[config.mk]
export PLATFORM = asap7
export DESIGN_NAME = rice_stream_decoder
export DESIGN_NICKNAME = d
export VERILOG_FILES = /design/src/rtl/flac_pkg.sv /design/src/rtl/rice_unfold.sv /design/src/rtl/rice_stream_decoder.sv
export SDC_FILE = /design/constraint.sdc
export NUM_CORES = 1
export LEC_CHECK = 0
export ABC_AREA = 1
export BUFFER_PORTS_ARGS = -buffer_cell BUFx2_ASAP7_75t_R
export CAP_MARGIN = 20
export CORE_MARGIN = 3
export CORE_UTILIZATION = 47
export CORNER = WC
export CTS_CLUSTER_SIZE = 30
export DETAILED_ROUTE_END_ITERATION = 8
export PLACE_DENSITY = 0.62
export SETUP_SLACK_MARGIN = 2.0
export SYNTH_ARGS = -nofsm -noshare
export SYNTH_HDL_FRONTEND = slang
export SYNTH_SLANG_ARGS = --single-unit
[constraint.sdc]
# times in ps, capacitances in fF
create_clock -name iClock -period 1360 [get_ports iClock]
set_input_delay 272 -clock iClock [delete_from_list [all_inputs] [get_ports iClock]]
set_output_delay 272 -clock iClock [all_outputs]
set_load 2 [all_outputs]
[src/rtl/flac_pkg.sv]
// Shared definitions for the Rice residual decoder: default parameters,
// FSM state encoding and the escape-code helper.
package flac_pkg;

  localparam int DATA_W_DEF  = 32;
  localparam int PARAM_W_DEF = 5;
  localparam int COUNT_W_DEF = 16;
  localparam int MAX_MSB_DEF = 4095;

  typedef enum logic [2:0] {
    IDLE   = 3'd0,
    UNARY  = 3'd1,
    BINARY = 3'd2,
    EMIT   = 3'd3,
    DONE   = 3'd4
  } state_e;

  // All-ones Rice parameter selects the raw (escape) coding
  function automatic int esc_code(input int param_w);
    return (1 << param_w) - 1;
  endfunction

endpackage

[src/rtl/rice_unfold.sv]
// Turns a decoded quotient/remainder (Rice) or raw field (escape) into the
// signed residual: zigzag unfolding or sign extension.
module rice_unfold #(
  parameter int DATA_W  = 32,
  parameter int Q_W     = 12,
  parameter int PARAM_W = 5
) (
  input  logic [Q_W-1:0]     i_q,
  input  logic [DATA_W-1:0]  i_rem,
  input  logic [PARAM_W-1:0] i_k,
  input  logic [4:0]         i_n,
  input  logic               i_escape,
  output logic [DATA_W-1:0]  o_data
);
  localparam int SH_W = $clog2(DATA_W + 1);

  logic [DATA_W-1:0] w_uval;
  logic [DATA_W-1:0] w_half;
  logic [DATA_W-1:0] w_ext;
  logic [SH_W-1:0]   w_sh;

  // -(x)-1 equals ~x, so odd codes map to the bitwise inverse of the half value
  always_comb begin
    w_uval = (DATA_W'(i_q) << i_k) | i_rem;
    w_half = w_uval >> 1;
    w_sh   = '0;
    w_ext  = '0;
    if (i_n == 5'd0) begin
      w_ext = '0;
    end else if (32'(i_n) >= DATA_W) begin
      w_ext = i_rem;
    end else begin
      w_sh  = SH_W'(DATA_W - 32'(i_n));
      w_ext = DATA_W'($signed(i_rem << w_sh) >>> w_sh);
    end
    if (i_escape) begin
      o_data = w_ext;
    end else if (w_uval[0]) begin
      o_data = ~w_half;
    end else begin
      o_data = w_half;
    end
  end
endmodule

[src/rtl/rice_stream_decoder.sv]
// Serial Rice/escape residual decoder: consumes an MSB-first bit stream and
// emits one signed residual per handshake for a partition of iCount residuals.
module rice_stream_decoder import flac_pkg::*; #(
  parameter int DATA_W  = DATA_W_DEF,
  parameter int PARAM_W = PARAM_W_DEF,
  parameter int COUNT_W = COUNT_W_DEF,
  parameter int MAX_MSB = MAX_MSB_DEF
) (
  input  logic               iClock,
  input  logic               iReset_n,
  input  logic               iStart,
  input  logic [PARAM_W-1:0] iRiceParam,
  input  logic [4:0]         iRawBits,
  input  logic [COUNT_W-1:0] iCount,
  input  logic               iBit,
  input  logic               iBitValid,
  output logic               oBitReady,
  output logic [DATA_W-1:0]  oData,
  output logic               oValid,
  input  logic               iReady,
  output logic               oBusy,
  output logic               oDone,
  output logic               oError
);
  localparam int Q_W = (MAX_MSB < 1) ? 1 : $clog2(MAX_MSB + 1);
  localparam int B_W = (PARAM_W > 5) ? PARAM_W : 5;
  localparam logic [PARAM_W-1:0] ESC = PARAM_W'(esc_code(PARAM_W));

  state_e             r_state, w_state_nxt;
  logic [PARAM_W-1:0] r_k, w_k_nxt;
  logic [4:0]         r_n, w_n_nxt;
  logic               r_esc, w_esc_nxt;
  logic [COUNT_W-1:0] r_count, w_count_nxt;
  logic [Q_W-1:0]     r_q, w_q_nxt;
  logic [DATA_W-1:0]  r_rem, w_rem_nxt;
  logic [B_W-1:0]     r_bits, w_bits_nxt;
  logic               r_error, w_err_nxt;
  logic [DATA_W-1:0]  r_data, w_unfold;
  logic               r_valid, r_bit_ready, r_busy, r_done;
  logic               w_take, w_load;

  function automatic state_e first_state(input logic esc, input logic [4:0] n);
    if (esc) begin
      return (n == 5'd0) ? EMIT : BINARY;
    end else begin
      return UNARY;
    end
  endfunction

  // Next-state, counters and shift register; unfold sees the post-edge values
  always_comb begin
    w_state_nxt = r_state;
    w_k_nxt     = r_k;
    w_n_nxt     = r_n;
    w_esc_nxt   = r_esc;
    w_count_nxt = r_count;
    w_q_nxt     = r_q;
    w_rem_nxt   = r_rem;
    w_bits_nxt  = r_bits;
    w_err_nxt   = r_error;
    w_take      = iBitValid && r_bit_ready;
    case (r_state)
      IDLE: begin
        if (iStart) begin
          w_k_nxt     = iRiceParam;
          w_n_nxt     = iRawBits;
          w_esc_nxt   = (iRiceParam == ESC);
          w_count_nxt = iCount;
          w_q_nxt     = '0;
          w_rem_nxt   = '0;
          w_bits_nxt  = B_W'(iRawBits);
          w_err_nxt   = 1'b0;
          if (iCount == '0) begin
            w_state_nxt = DONE;
          end else begin
            w_state_nxt = first_state(iRiceParam == ESC, iRawBits);
          end
        end else begin
          w_state_nxt = IDLE;
        end
      end
      UNARY: begin
        if (!w_take) begin
          w_state_nxt = UNARY;
        end else if (iBit) begin
          w_bits_nxt  = B_W'(r_k);
          w_state_nxt = (r_k == '0) ? EMIT : BINARY;
        end else if (r_q == Q_W'(MAX_MSB)) begin
          w_err_nxt   = 1'b1;
          w_state_nxt = IDLE;
        end else begin
          w_q_nxt = r_q + Q_W'(1);
        end
      end
      BINARY: begin
        if (w_take) begin
          w_rem_nxt  = {r_rem[DATA_W-2:0], iBit};
          w_bits_nxt = r_bits - B_W'(1);
          if (r_bits == B_W'(1)) begin
            w_state_nxt = EMIT;
          end else begin
            w_state_nxt = BINARY;
          end
        end else begin
          w_state_nxt = BINARY;
        end
      end
      EMIT: begin
        if (iReady) begin
          w_count_nxt = r_count - COUNT_W'(1);
          w_q_nxt     = '0;
          w_rem_nxt   = '0;
          w_bits_nxt  = B_W'(r_n);
          if (r_count == COUNT_W'(1)) begin
            w_state_nxt = DONE;
          end else begin
            w_state_nxt = first_state(r_esc, r_n);
          end
        end else begin
          w_state_nxt = EMIT;
        end
      end
      DONE:    w_state_nxt = IDLE;
      default: w_state_nxt = IDLE;
    endcase
    w_load = (w_state_nxt == EMIT) && ((r_state != EMIT) || iReady);
  end

  rice_unfold #(.DATA_W(DATA_W), .Q_W(Q_W), .PARAM_W(PARAM_W)) u_unfold (
    .i_q      (w_q_nxt),
    .i_rem    (w_rem_nxt),
    .i_k      (w_k_nxt),
    .i_n      (w_n_nxt),
    .i_escape (w_esc_nxt),
    .o_data   (w_unfold)
  );

  // State, datapath and registered outputs
  always_ff @(posedge iClock or negedge iReset_n) begin
    if (!iReset_n) begin
      r_state     <= IDLE;
      r_k         <= '0;
      r_n         <= '0;
      r_esc       <= 1'b0;
      r_count     <= '0;
      r_q         <= '0;
      r_rem       <= '0;
      r_bits      <= '0;
      r_error     <= 1'b0;
      r_data      <= '0;
      r_valid     <= 1'b0;
      r_bit_ready <= 1'b0;
      r_busy      <= 1'b0;
      r_done      <= 1'b0;
    end else begin
      r_state     <= w_state_nxt;
      r_k         <= w_k_nxt;
      r_n         <= w_n_nxt;
      r_esc       <= w_esc_nxt;
      r_count     <= w_count_nxt;
      r_q         <= w_q_nxt;
      r_rem       <= w_rem_nxt;
      r_bits      <= w_bits_nxt;
      r_error     <= w_err_nxt;
      r_data      <= w_load ? w_unfold : r_data;
      r_valid     <= (w_state_nxt == EMIT);
      r_bit_ready <= (w_state_nxt == UNARY) || (w_state_nxt == BINARY);
      r_busy      <= (w_state_nxt != IDLE);
      r_done      <= (w_state_nxt == DONE);
    end
  end

  assign oData     = r_data;
  assign oValid    = r_valid;
  assign oBitReady = r_bit_ready;
  assign oBusy     = r_busy;
  assign oDone     = r_done;
  assign oError    = r_error;
endmodule

==> results of run 1 <==
-- layout by cell type, fill, tap and decap left out, types with 6 or more instances in the layout --
cell	n
NAND3x1	62
OR3x1	15
OAI21x1	394
BUFx3	6
OA21x2	36
DFFASRHQNx1	115
OAI22x1	9
AND5x1	8
NOR2x1	221
INVx1	243
NOR2x2	7
AO32x1	8
OR2x2	14
BUFx2	96
AO21x1	76
TIEHIx1	115
AND2x2	54
NOR3x1	36
XOR2x2	21
AOI21x1	407
BUFx16f	16
AND3x1	28
AOI211x1	6
NAND2x1	176
INVx2	9
-- through the flow --
step	area, um^2	setup WS, ps	std cells	hold slack, ps	power (uW)
after floorplan	250	379	2257	80.3	822
after global placement	250	44.0	2366	91.1	889
after detailed placement	250	27.2	2366	90.7	894
after CTS	257	116	2398	91.9	1010
after global routing	257	49.7	2398	94.3	1050
final	257	97.4	2398	93.5	1020
-- worst register-to-register path, delay by kind of cell (launching register included) --
| kind | cells | stage delay, ps |
|---|---|---|
| AND/OR/NAND/NOR | 8 | 426 |
| buffers and inverters | 4 | 345 |
| AO/OA/AOI/OAI | 8 | 313 |
| flip-flops | 1 | 142 |
-- power breakdown --
| part | switching (uW) | leakage (uW) | internal (uW) |
|---|---|---|---|
| clock | 44.4 | 0.142 | 73.5 |
| sequential | 18.9 | 0.248 | 103 |
| combinational | 549 | 2.49 | 224 |
-- kinds of logic (layout without fill, tap and decap cells) --
logic type      Yosys count  in the layout
compound gates          951            951
other cells               1            115
buf+inv                 421            396
flops                   115            115
xor+xnor                 22             22
simple gates            633            633
-- final cells by class --
cell class,count,area (um^2)
Clock buffer,20,5.66
Clock inverter,12,1.79
Fill cell,2768,254
Inverter,256,11.5
Multi-Input combinational cell,1606,176
Sequential cell,115,43.6
Tap cell,166,4.84
Tie cell,115,5.03
Timing Repair Buffer,108,8.43
-- layer usage --
layer  GRT usage  vias to the layer above  routed length, um
M6             0                        0                  0
M4        0.0238                       76                717
M2         0.222                    11100               2440
M5        0.0170                        0                139
M3         0.186                     1116               3190
M1             -                     7238                  -
M7             0                        -                  0
-- cells in the mapped netlist --
| master | instances | area (um^2) |
|---|---|---|
| OAI21x1 | 394 | 46.0 |
| AOI22x1 | 4 | 0.583 |
| AND5x1 | 8 | 0.933 |
| AND4x1 | 2 | 0.204 |
| BUFx6f | 9 | 1.31 |
| AO32x1 | 8 | 0.933 |
| XNOR2x2 | 1 | 0.160 |
| NAND2x1 | 176 | 15.4 |
| NAND3x1 | 62 | 9.94 |
| OA21x2 | 36 | 3.67 |
| AO21x1 | 78 | 6.82 |
| BUFx2 | 104 | 7.58 |
| AND2x2 | 54 | 4.72 |
| AND2x4 | 1 | 0.146 |
| INVx4 | 1 | 0.0875 |
| XOR2x2 | 21 | 3.37 |
| NOR2x1 | 221 | 19.3 |
| INVx2 | 6 | 0.350 |
| AND3x1 | 28 | 2.45 |
| AOI21x1 | 407 | 47.5 |
| OR4x1 | 4 | 0.408 |
| OR3x1 | 15 | 1.31 |
| OR5x1 | 3 | 0.350 |
| NOR2x2 | 7 | 1.02 |
| BUFx4 | 3 | 0.306 |
| BUFx4f | 6 | 0.700 |
| AO22x1 | 4 | 0.525 |
| NOR3x1 | 36 | 5.77 |
| NAND3x2 | 1 | 0.292 |
| OR2x2 | 14 | 1.22 |
| OA211x2 | 3 | 0.350 |
| INVx3 | 3 | 0.219 |
| NAND2x2 | 1 | 0.146 |
| BUFx12f | 1 | 0.262 |
| AOI211x1 | 6 | 1.05 |
| OAI22x1 | 9 | 1.31 |
| BUFx3 | 36 | 3.15 |
| INVx1 | 246 | 10.8 |
| BUFx5 | 6 | 0.700 |
| DFFASRHQNx1 | 115 | 43.6 |
| TIEHIx1 | 1 | 0.0437 |
| AO221x1 | 2 | 0.292 |
-- sequential cells by signal (all words and copies together) (netlist names) --
signal,cells
oData,32
r_q,12
r_state,2
r_bits,5
oValid,1
oError,1
r_n,5
oDone,1
r_esc,1
oBusy,1
r_count,16
oBitReady,1
r_rem,32
r_k,5
-- worst paths after layout --
| kind | from | endpoint | slack [ps] |
|---|---|---|---|
| setup / recovery | r_state[1]$_DFF_PN0_ | oData[22]$_DFFE_PN0P_ | 97 |
| hold / removal | r_count[15]$_DFFE_PN0P_ | r_count[15]$_DFFE_PN0P_ | 93 |
| setup reg to reg | r_state[1]$_DFF_PN0_ | oData[22]$_DFFE_PN0P_ | 97 |
| hold reg to reg | r_count[15]$_DFFE_PN0P_ | r_count[15]$_DFFE_PN0P_ | 93 |
| max in group asynchronous | iReset_n | r_rem[4]$_DFF_PN0_ | 943 |
| min in group asynchronous | iReset_n | r_q[7]$_DFF_PN0_ | 194 |
==> out/metrics.json, run 1 <==
{
  "worstPathMaxFanout": 26,
  "hold_path_depth": 1,
  "timing.reg2reg.worst_path_depth": 20,
  "path_depth": 20,
  "maxSlewHeadroom": 0.0832,
  "layout_worst_path_cycle_share": 0.928,
  "antenna_cells_inserted": 0,
  "grt_max_degree": 74,
  "die_x_um": 28.8,
  "maxCapViolations": 0,
  "cts-hold-fix-buffers": 0,
  "detail_route.wirelength_um": 6490,
  "cts.sinks": 115,
  "boundaryPins": 69,
  "grt_setup_unrepaired": "no",
  "layout-area-overhead-vs-synth_pct": 4.83,
  "viasPerCell": 8.16,
  "post_synth_xor_area_fraction": 0.0144,
  "numPortBuffers": 68,
  "min_path_type": "reg -> reg",
  "outcome": "complete, no violations",
  "dpl.hpwl_um": 5170,
  "root_cell_of_the_clock_tree": "BUFx8",
  "synth.yosys.warnings": 1,
  "final_layout_size_suffix_gt1_frac": 0.132,
  "setup_fix_buffers_added_after_clock_tree_synthesis": 0,
  "synth-compound-area-share": 0.444,
  "dr.first_iter.drc_count": 373,
  "grt_first_pass_wirelength_um": 9750,
  "critical-path-max-stage-delay_ps": 142,
  "fin_crit_ps": 1263,
  "slew_limit_fails": 0,
  "antenna_violating_nets_post_route": 0,
  "final_core_utilization": 0.503,
  "leakagePower_uw": 2.88,
  "cts_inserted_buffers": 17,
  "setup_violations": 0,
  "setup.worst_path.start_class": "flip-flop",
  "seq_area_frac_synth": 0.178,
  "worstPathBufferInverterCount": 4,
  "post_cts_resize_count": 0,
  "first_global_vias": 17000,
  "cellPowerDensity_nw_per_um2": 3950,
  "critical_path_required_ps": 1439,
  "finalSetupTns_ps": 0,
  "cp_cell_sequence": "NAND3x2, NOR2x2, INVx2, OAI21x1, INVx6, NOR2x2, NAND2x1, NOR2x1, NOR2x2, BUFx2, INVx2, AOI21x1, NAND2x1, AOI21x1, OAI21x1, AOI21x1, OAI21x1, NAND2x1, AOI21x1, OAI21x1",
  "clock_latency_ps": 118,
  "dominant_combinational_cell_family_by_area_after_synthesis": "compound AO/OA/AOI/OAI gates",
  "nets": 2251,
  "placeableCoreArea_um2": 511,
  "cpMaxStageDelayCell": "DFFASRHQNx1",
  "syn_area_per_cell_um2": 0.114,
  "grt_overflow_total": 0,
  "placementRows": 83,
  "gpl.final_weighted_congestion": 0.605,
  "path_class": "reg -> reg",
  "h-tree-depth": 4,
  "maxClockFrequency_ghz": 0.792,
  "die_height_um": 28.8,
  "cts.reportedPaths.clkPinSlew_ps": 19,
  "crit_arrival_ps": 1341,
  "adder_cell_area_share_of_the_yosys_netlist": 0,
  "clock_skew_ps": 11.4,
  "groute.usage.overall": 0.0927,
  "route.detailed.drc": 0,
  "postSynthCellCount": 2143,
  "wire_per_inst_um": 2.71,
  "vias": 19600,
  "clock_tree.buffer_depth": 2,
  "postSynthRegisterBits": 115,
  "dr.pass1.iters": 3,
  "tritoncts": "built",
  "critPathTopFamily": "simple AND/OR/NAND/NOR gates",
  "number_of_hold_violations_in_the_final_report": 0,
  "yosys.cell_types.count": 42,
  "syn-cell-area_um2": 245,
  "initial_core_utilization": 0.480,
  "yosys.area_share.simple": 0.260,
  "timing.critical_path.to_type": "flip-flop",
  "die_area_um2": 832,
  "slew_at_the_pin_with_the_worst_max_slew_slack_ps": 293,
  "peakVddDrop_mv": 2.72
}
Power figures use the tool's default switching activity.
==> run 2: changes to the inputs <==
ABC_AREA = default   (was 1)
PLACE_DENSITY = 0.74   (was 0.62)
==> out/metrics.json, run 2 <==
{
  "outcome": "complete, no violations",
  "die_area_um2": 716,
  "h-tree-depth": 4,
  "final_layout_size_suffix_gt1_frac": 0.341,
  "synth_largest_type_area_fraction": 0.215,
  "postSynthRegisterBits": 115,
  "most-common-layout-cells": "126 x INVx1, 123 x AO21x1, 115 x DFFASRHQNx1, 115 x TIEHIx1, 108 x OA21x2",
  "seq_area_frac_synth": 0.215,
  "detail_route.wirelength_um": 6270,
  "initial_core_utilization": 0.483,
  "setup.worst_path.start_class": "input port",
  "timing.critical_path.to_type": "flip-flop",
  "maxCapViolations": 0,
  "slew_limit_fails": 0,
  "groute.usage.overall": 0.101,
  "syn-cell-area_um2": 202,
  "leakagePower_uw": 2.42,
  "crit_arrival_ps": 1238,
  "setup_violations": 0,
  "fin_crit_ps": 1144,
  "critical-path-max-stage-delay_ps": 106,
  "seq_power_share": 0.222,
  "post_cts_resize_count": 0,
  "final_common_cell": "INVx1",
  "peakVddDrop_mv": 1.28,
  "maxClockFrequency_ghz": 0.874,
  "pwr-share-comb": 0.643,
  "yosys.cell_types.count": 49,
  "top_count_cell_post_synth": "INVx1",
  "postSynth.asyncResetShare": 1.00,
  "first_global_vias": 15400,
  "clock_skew_ps": 10.1,
  "dp_worst_setup_slack_ps": 130,
  "cts_inserted_buffers": 17,
  "cp_cell_sequence": "BUFx2, AND4x2, AND2x2, OR2x2, INVx1, XNOR2x1, BUFx3, AND2x2, OA31x2, AOI221x1, AO22x1, OR2x2, OA211x2, AO221x1, OA21x2, NOR2x1",
  "dominant_cell_type_by_area_after_synthesis": "DFFASRHQNx1",
  "layout_worst_path_cycle_share": 0.842,
  "antenna_violating_nets_post_route": 0,
  "path_class": "in -> reg",
  "layout-area-overhead-vs-synth_pct": 5.96,
  "cts-hold-fix-buffers": 0,
  "worstPathMaxFanout": 16,
  "placementRows": 75,
  "boundaryPins": 69,
  "gpl.final_weighted_congestion": 0.679,
  "route.detailed.drc": 0,
  "cell_internal_pwr_uw": 373,
  "synth.yosys.warnings": 1,
  "cellPowerDensity_nw_per_um2": 3160,
  "critPathTopFamily": "compound AO/OA/AOI/OAI gates",
  "die_height_um": 26.8,
  "worst_slack_ps": 216,
  "vias": 18400,
  "syn_area_per_cell_um2": 0.122,
  "cts.reportedPaths.clkPinSlew_ps": 23,
  "dr.pass1.iters": 6,
  "antenna_cells_inserted": 0,
  "maxSlewHeadroom": 0.198,
  "finalSetupTns_ps": 0,
  "power_switching_share": 0.446,
  "setup_fix_buffers_added_after_clock_tree_synthesis": 0,
  "die_x_um": 26.8,
  "synthFlopType": "DFFASRHQNx1",
  "slew_at_the_pin_with_the_worst_max_slew_slack_ps": 257,
  "grt_overflow_total": 0,
  "clock_tree.buffer_depth": 2,
  "critical_path_required_ps": 1454,
  "min_path_type": "reg -> reg",
  "grt_setup_unrepaired": "no",
  "postSynthCellCount": 1655,
  "post_synth_most_frequent_cells": "126 x INVx1, 124 x BUFx2, 123 x AO21x1",
  "dr.first_iter.drc_count": 706,
  "grt_max_degree": 59,
  "numPortBuffers": 68,
  "dpl.hpwl_um": 4810,
  "tritoncts": "built",
  "power.clock.fraction": 0.135,
  "clock_latency_ps": 136,
  "worstPathBufferInverterCount": 3,
  "viasPerCell": 9.61,
  "placeableCoreArea_um2": 419,
  "nets": 1784,
  "cpMaxStageDelayCell": "XNOR2x1",
  "synth_top_cells_by_area": "DFFASRHQNx1 22%, OA21x2 5.4%, AO21x1 5.3%",
  "power.net_switching_uw": 302,
  "cts.sinks": 115,
  "grt_first_pass_wirelength_um": 9060,
  "wire_per_inst_um": 3.27,
  "root_cell_of_the_clock_tree": "BUFx4",
  "number_of_hold_violations_in_the_final_report": 0
}
-- run 2: cell types whose count changed after synthesis, moves of 49 or more --
cell	delta
OR3x1	+81
NAND3x1	-49
AOI21x1	-367
OA211x2	+73
INVx1	-120
AND3x1	+55
OAI21x1	-350
NOR2x1	-169
AND2x2	+51
NAND2x1	-80
OA21x2	+72
-- run 2: cell families after synthesis --
family                 synth area share
flip-flops                        0.215
AND/OR/NAND/NOR                   0.261
buffers and inverters            0.0807
XOR/XNOR                         0.0286
AO/OA/AOI/OAI                     0.414
other                          0.000216
-- run 2: cell type report --
| cell class | count | area (um^2) |
|---|---|---|
| tie cells | 115 | 5.03 |
| clock inverters | 15 | 2.16 |
| well taps | 150 | 4.37 |
| multi-input cells | 1270 | 142 |
| flip-flops and latches | 115 | 43.6 |
| repair buffers | 104 | 7.81 |
| fillers | 2161 | 204 |
| inverters | 129 | 5.70 |
| clock buffers | 17 | 3.37 |
-- run 2: layer usage --
metal | GRT usage | share of wire | vias to the layer above | routed length [um]
M2 | 0.224 | 0.32 | 9904 | 2000
M1 | - | - | 6297 | -
M7 | 0 | 0 | - | 0
M4 | 0.0425 | 0.17 | 224 | 1060
M6 | 0 | 0.0011 | 0 | 7
M5 | 0.0365 | 0.055 | 10 | 345
M3 | 0.189 | 0.46 | 1963 | 2860
-- run 2: worst paths after layout --
| check | cells past startpoint | to | slack, ps | from |
|---|---|---|---|---|
| max | 16 | oData[18]$_DFFE_PN0P_ | 216 | iStart |
| min | 1 | oData[14]$_DFFE_PN0P_ | 83 | oData[14]$_DFFE_PN0P_ |
| max reg2reg | 16 | oData[18]$_DFFE_PN0P_ | 229 | oDone$_DFF_PN0_ |
| min reg2reg | 1 | oData[14]$_DFFE_PN0P_ | 83 | oData[14]$_DFFE_PN0P_ |
| max in group asynchronous | 2 | r_count[11]$_DFFE_PN0P_ | 960 | iReset_n |
| min in group asynchronous | 1 | r_rem[4]$_DFF_PN0_ | 162 | iReset_n |
-- run 2: stage by stage --
stage	power, uW	util	instances	hold WS, ps	instance area (um^2)
floorplan	507	-	1769	78.4	207
global placement	576	0.499	1883	82.5	209
detailed placement	579	0.499	1883	82.9	209
CTS	671	0.512	1915	82.7	214
global route	697	0.512	1915	84.3	214
finish	678	0.512	1915	82.8	214
-- run 2: power by group through the flow --
stage	clock (uW)	sequential, uW	combinational, uW
2_1_floorplan	0	144	363
3_3_place_gp	0	151	425
3_5_place_dp	0	152	428
4_1_cts	91.6	150	429
5_1_grt	95.3	153	449
6_report	91.2	151	436
==> run 3: changes to the inputs <==
PLACE_DENSITY = 0.76   (was 0.74)
clock period = 940 ps   (was 1360 ps; I/O delays follow)
==> out/metrics.json, run 3 (synthesized netlist as in run 2, its figures left out) <==
{
  "clock_tree.buffer_depth": 2,
  "placement.cell_area_um2": 226,
  "die_x_um": 26.8,
  "worst_slack_ps": 11.0,
  "dpl.hpwl_um": 5160,
  "layout_worst_path_cycle_share": 0.988,
  "power.net_switching_uw": 438,
  "slew_limit_fails": 0,
  "antenna_cells_inserted": 0,
  "outcome": "complete, no violations",
  "root_cell_of_the_clock_tree": "BUFx4",
  "worstPathMaxFanout": 13,
  "critical-path-max-stage-delay_ps": 116,
  "numPortBuffers": 68,
  "cpMaxStageDelayCell": "DFFASRHQNx1",
  "grt_first_pass_wirelength_um": 9480,
  "m4RoutedLength_um": 1120,
  "peakVddDrop_mv": 1.75,
  "cts_inserted_buffers": 17,
  "slew_at_the_pin_with_the_worst_max_slew_slack_ps": 251,
  "h-tree-depth": 4,
  "first_global_vias": 16600,
  "dp_worst_setup_slack_ps": -19.6,
  "cts-hold-fix-buffers": 0,
  "reg2reg_setup_slack_ps": 11,
  "cell_internal_pwr_uw": 593,
  "number_of_hold_violations_in_the_final_report": 0,
  "dr.pass1.iters": 4,
  "cts.reportedPaths.clkPinSlew_ps": 24,
  "pwr-share-comb": 0.667,
  "seq_power_share": 0.208,
  "setup_violations": 0,
  "power_switching_share": 0.423,
  "groute.usage.overall": 0.104,
  "final_common_cell": "BUFx2",
  "placementRows": 75,
  "boundaryPins": 69,
  "leakagePower_uw": 2.84,
  "worstPathBufferInverterCount": 3,
  "antenna_violating_nets_post_route": 0,
  "fin_crit_ps": 929,
  "clock_skew_ps": 9.21,
  "detail_route.wirelength_um": 6420,
  "power.clock.fraction": 0.124,
  "critical_path_required_ps": 1034,
  "setup.worst_path.start_class": "flip-flop",
  "route.m3.wl_um": 3070,
  "initial_core_utilization": 0.483,
  "dr.first_iter.drc_count": 677,
  "placeableCoreArea_um2": 419,
  "cts.sinks": 115,
  "clock_latency_ps": 130,
  "tritoncts": "built",
  "final_layout_size_suffix_gt1_frac": 0.414,
  "gpl.final_weighted_congestion": 0.667,
  "fin_hold_ws_ps": 75.5,
  "timing.critical_path.to_type": "flip-flop",
  "grt_max_degree": 65,
  "cellPowerDensity_nw_per_um2": 4460,
  "r2r_end": "oData[18]$_DFFE_PN0P_",
  "top_signal_layer_used": "M7",
  "final_area_um2": 232,
  "maxSlewHeadroom": 0.215,
  "die_area_um2": 716,
  "crit-reg2reg-launch": "oDone$_DFF_PN0_",
  "die_height_um": 26.8,
  "nets": 2001,
  "crit_arrival_ps": 1023,
  "layout-area-overhead-vs-synth_pct": 14.5,
  "critPathTopFamily": "compound AO/OA/AOI/OAI gates",
  "most-common-layout-cells": "256 x BUFx2, 126 x INVx1, 123 x AO21x1",
  "vias": 19300,
  "m2_wl_um": 1960,
  "totalPowerFinal_uw": 1030,
  "path_class": "reg -> reg",
  "maxCapViolations": 0,
  "timing.reg2reg.worst_path_depth": 16,
  "grt_setup_unrepaired": "no",
  "route.detailed.drc": 0,
  "wire_per_inst_um": 3.01,
  "cp_cell_sequence": "BUFx3, AND4x2, BUFx6f, OR2x2, BUFx3, OA211x2, OR3x1, OA33x2, NAND2x1, OA222x2, AOI22x1, AO32x1, OA211x2, AO221x1, OA21x2, NOR2x1",
  "min_path_type": "in -> async",
  "viasPerCell": 9.07,
  "grt_overflow_total": 0,
  "maxClockFrequency_ghz": 1.08
}
-- run 3: cell types whose count changed in the layout (fill, tap and decap cells not counted), moves of 3 or more --
cell / previous run / this run
BUFx8: 0 / 4
INVx8: 3 / 0
INVx6: 6 / 0
BUFx6f: 1 / 19
BUFx2: 98 / 256
BUFx3: 2 / 43
-- run 3: what timing repair did --
| action | CTS | global route |
|---|---|---|
| resized for setup | 0 | 2 |
| endpoints found under the setup margin | 0 | 24 |
| setup buffers | 0 | 5 |
-- run 3: final cells by class --
class                           instances  area [um^2]
Inverter                              129         5.70
Clock buffer                           24         4.42
Tie cell                              115         5.03
Clock inverter                          7        0.569
Tap cell                              150         4.37
Fill cell                            2078          187
Timing Repair Buffer                  321         25.6
Multi-Input combinational cell       1270          143
Sequential cell                       115         43.6
-- run 3: power by group through the flow --
stage	Combinational, uW	Clock, uW	Sequential (uW)
CTS	678	129	215
global placement	669	0	216
detailed placement	675	0	217
finish	690	129	215
floorplan	524	0	208
global route	712	133	217
-- run 3: routing by layer --
layer  track usage  up-vias
M6        0.000170        4
M3           0.208     2138
M5          0.0262       12
M7         0.00102        -
M2           0.232    10200
M4          0.0378      220
M1               -     6731
-- run 3: worst max path at each step --
| stage | from | endpoint | slack (ps) | depth (start not counted) |
|---|---|---|---|---|
| after floorplan | iBitValid | oData[11]$_DFFE_PN0P_ | 3 | 16 |
| final | oDone$_DFF_PN0_ | oData[18]$_DFFE_PN0P_ | 11 | 16 |
| after global placement | iStart | oData[26]$_DFFE_PN0P_ | -14 | 15 |
| after detailed placement | iStart | oData[26]$_DFFE_PN0P_ | -20 | 15 |
| after global routing | oDone$_DFF_PN0_ | oData[26]$_DFFE_PN0P_ | 0.2 | 14 |
| after CTS | oDone$_DFF_PN0_ | oData[4]$_DFFE_PN0P_ | 6 | 14 |
-- run 3: stage by stage --
stage               std cells  TNS, ps  utilization
finish                   2131        0        0.554
global route             2131        0        0.554
CTS                      2126        0        0.552
detailed placement       2095     -208        0.541
global placement         2095    -90.1        0.541
floorplan                1769        0            -
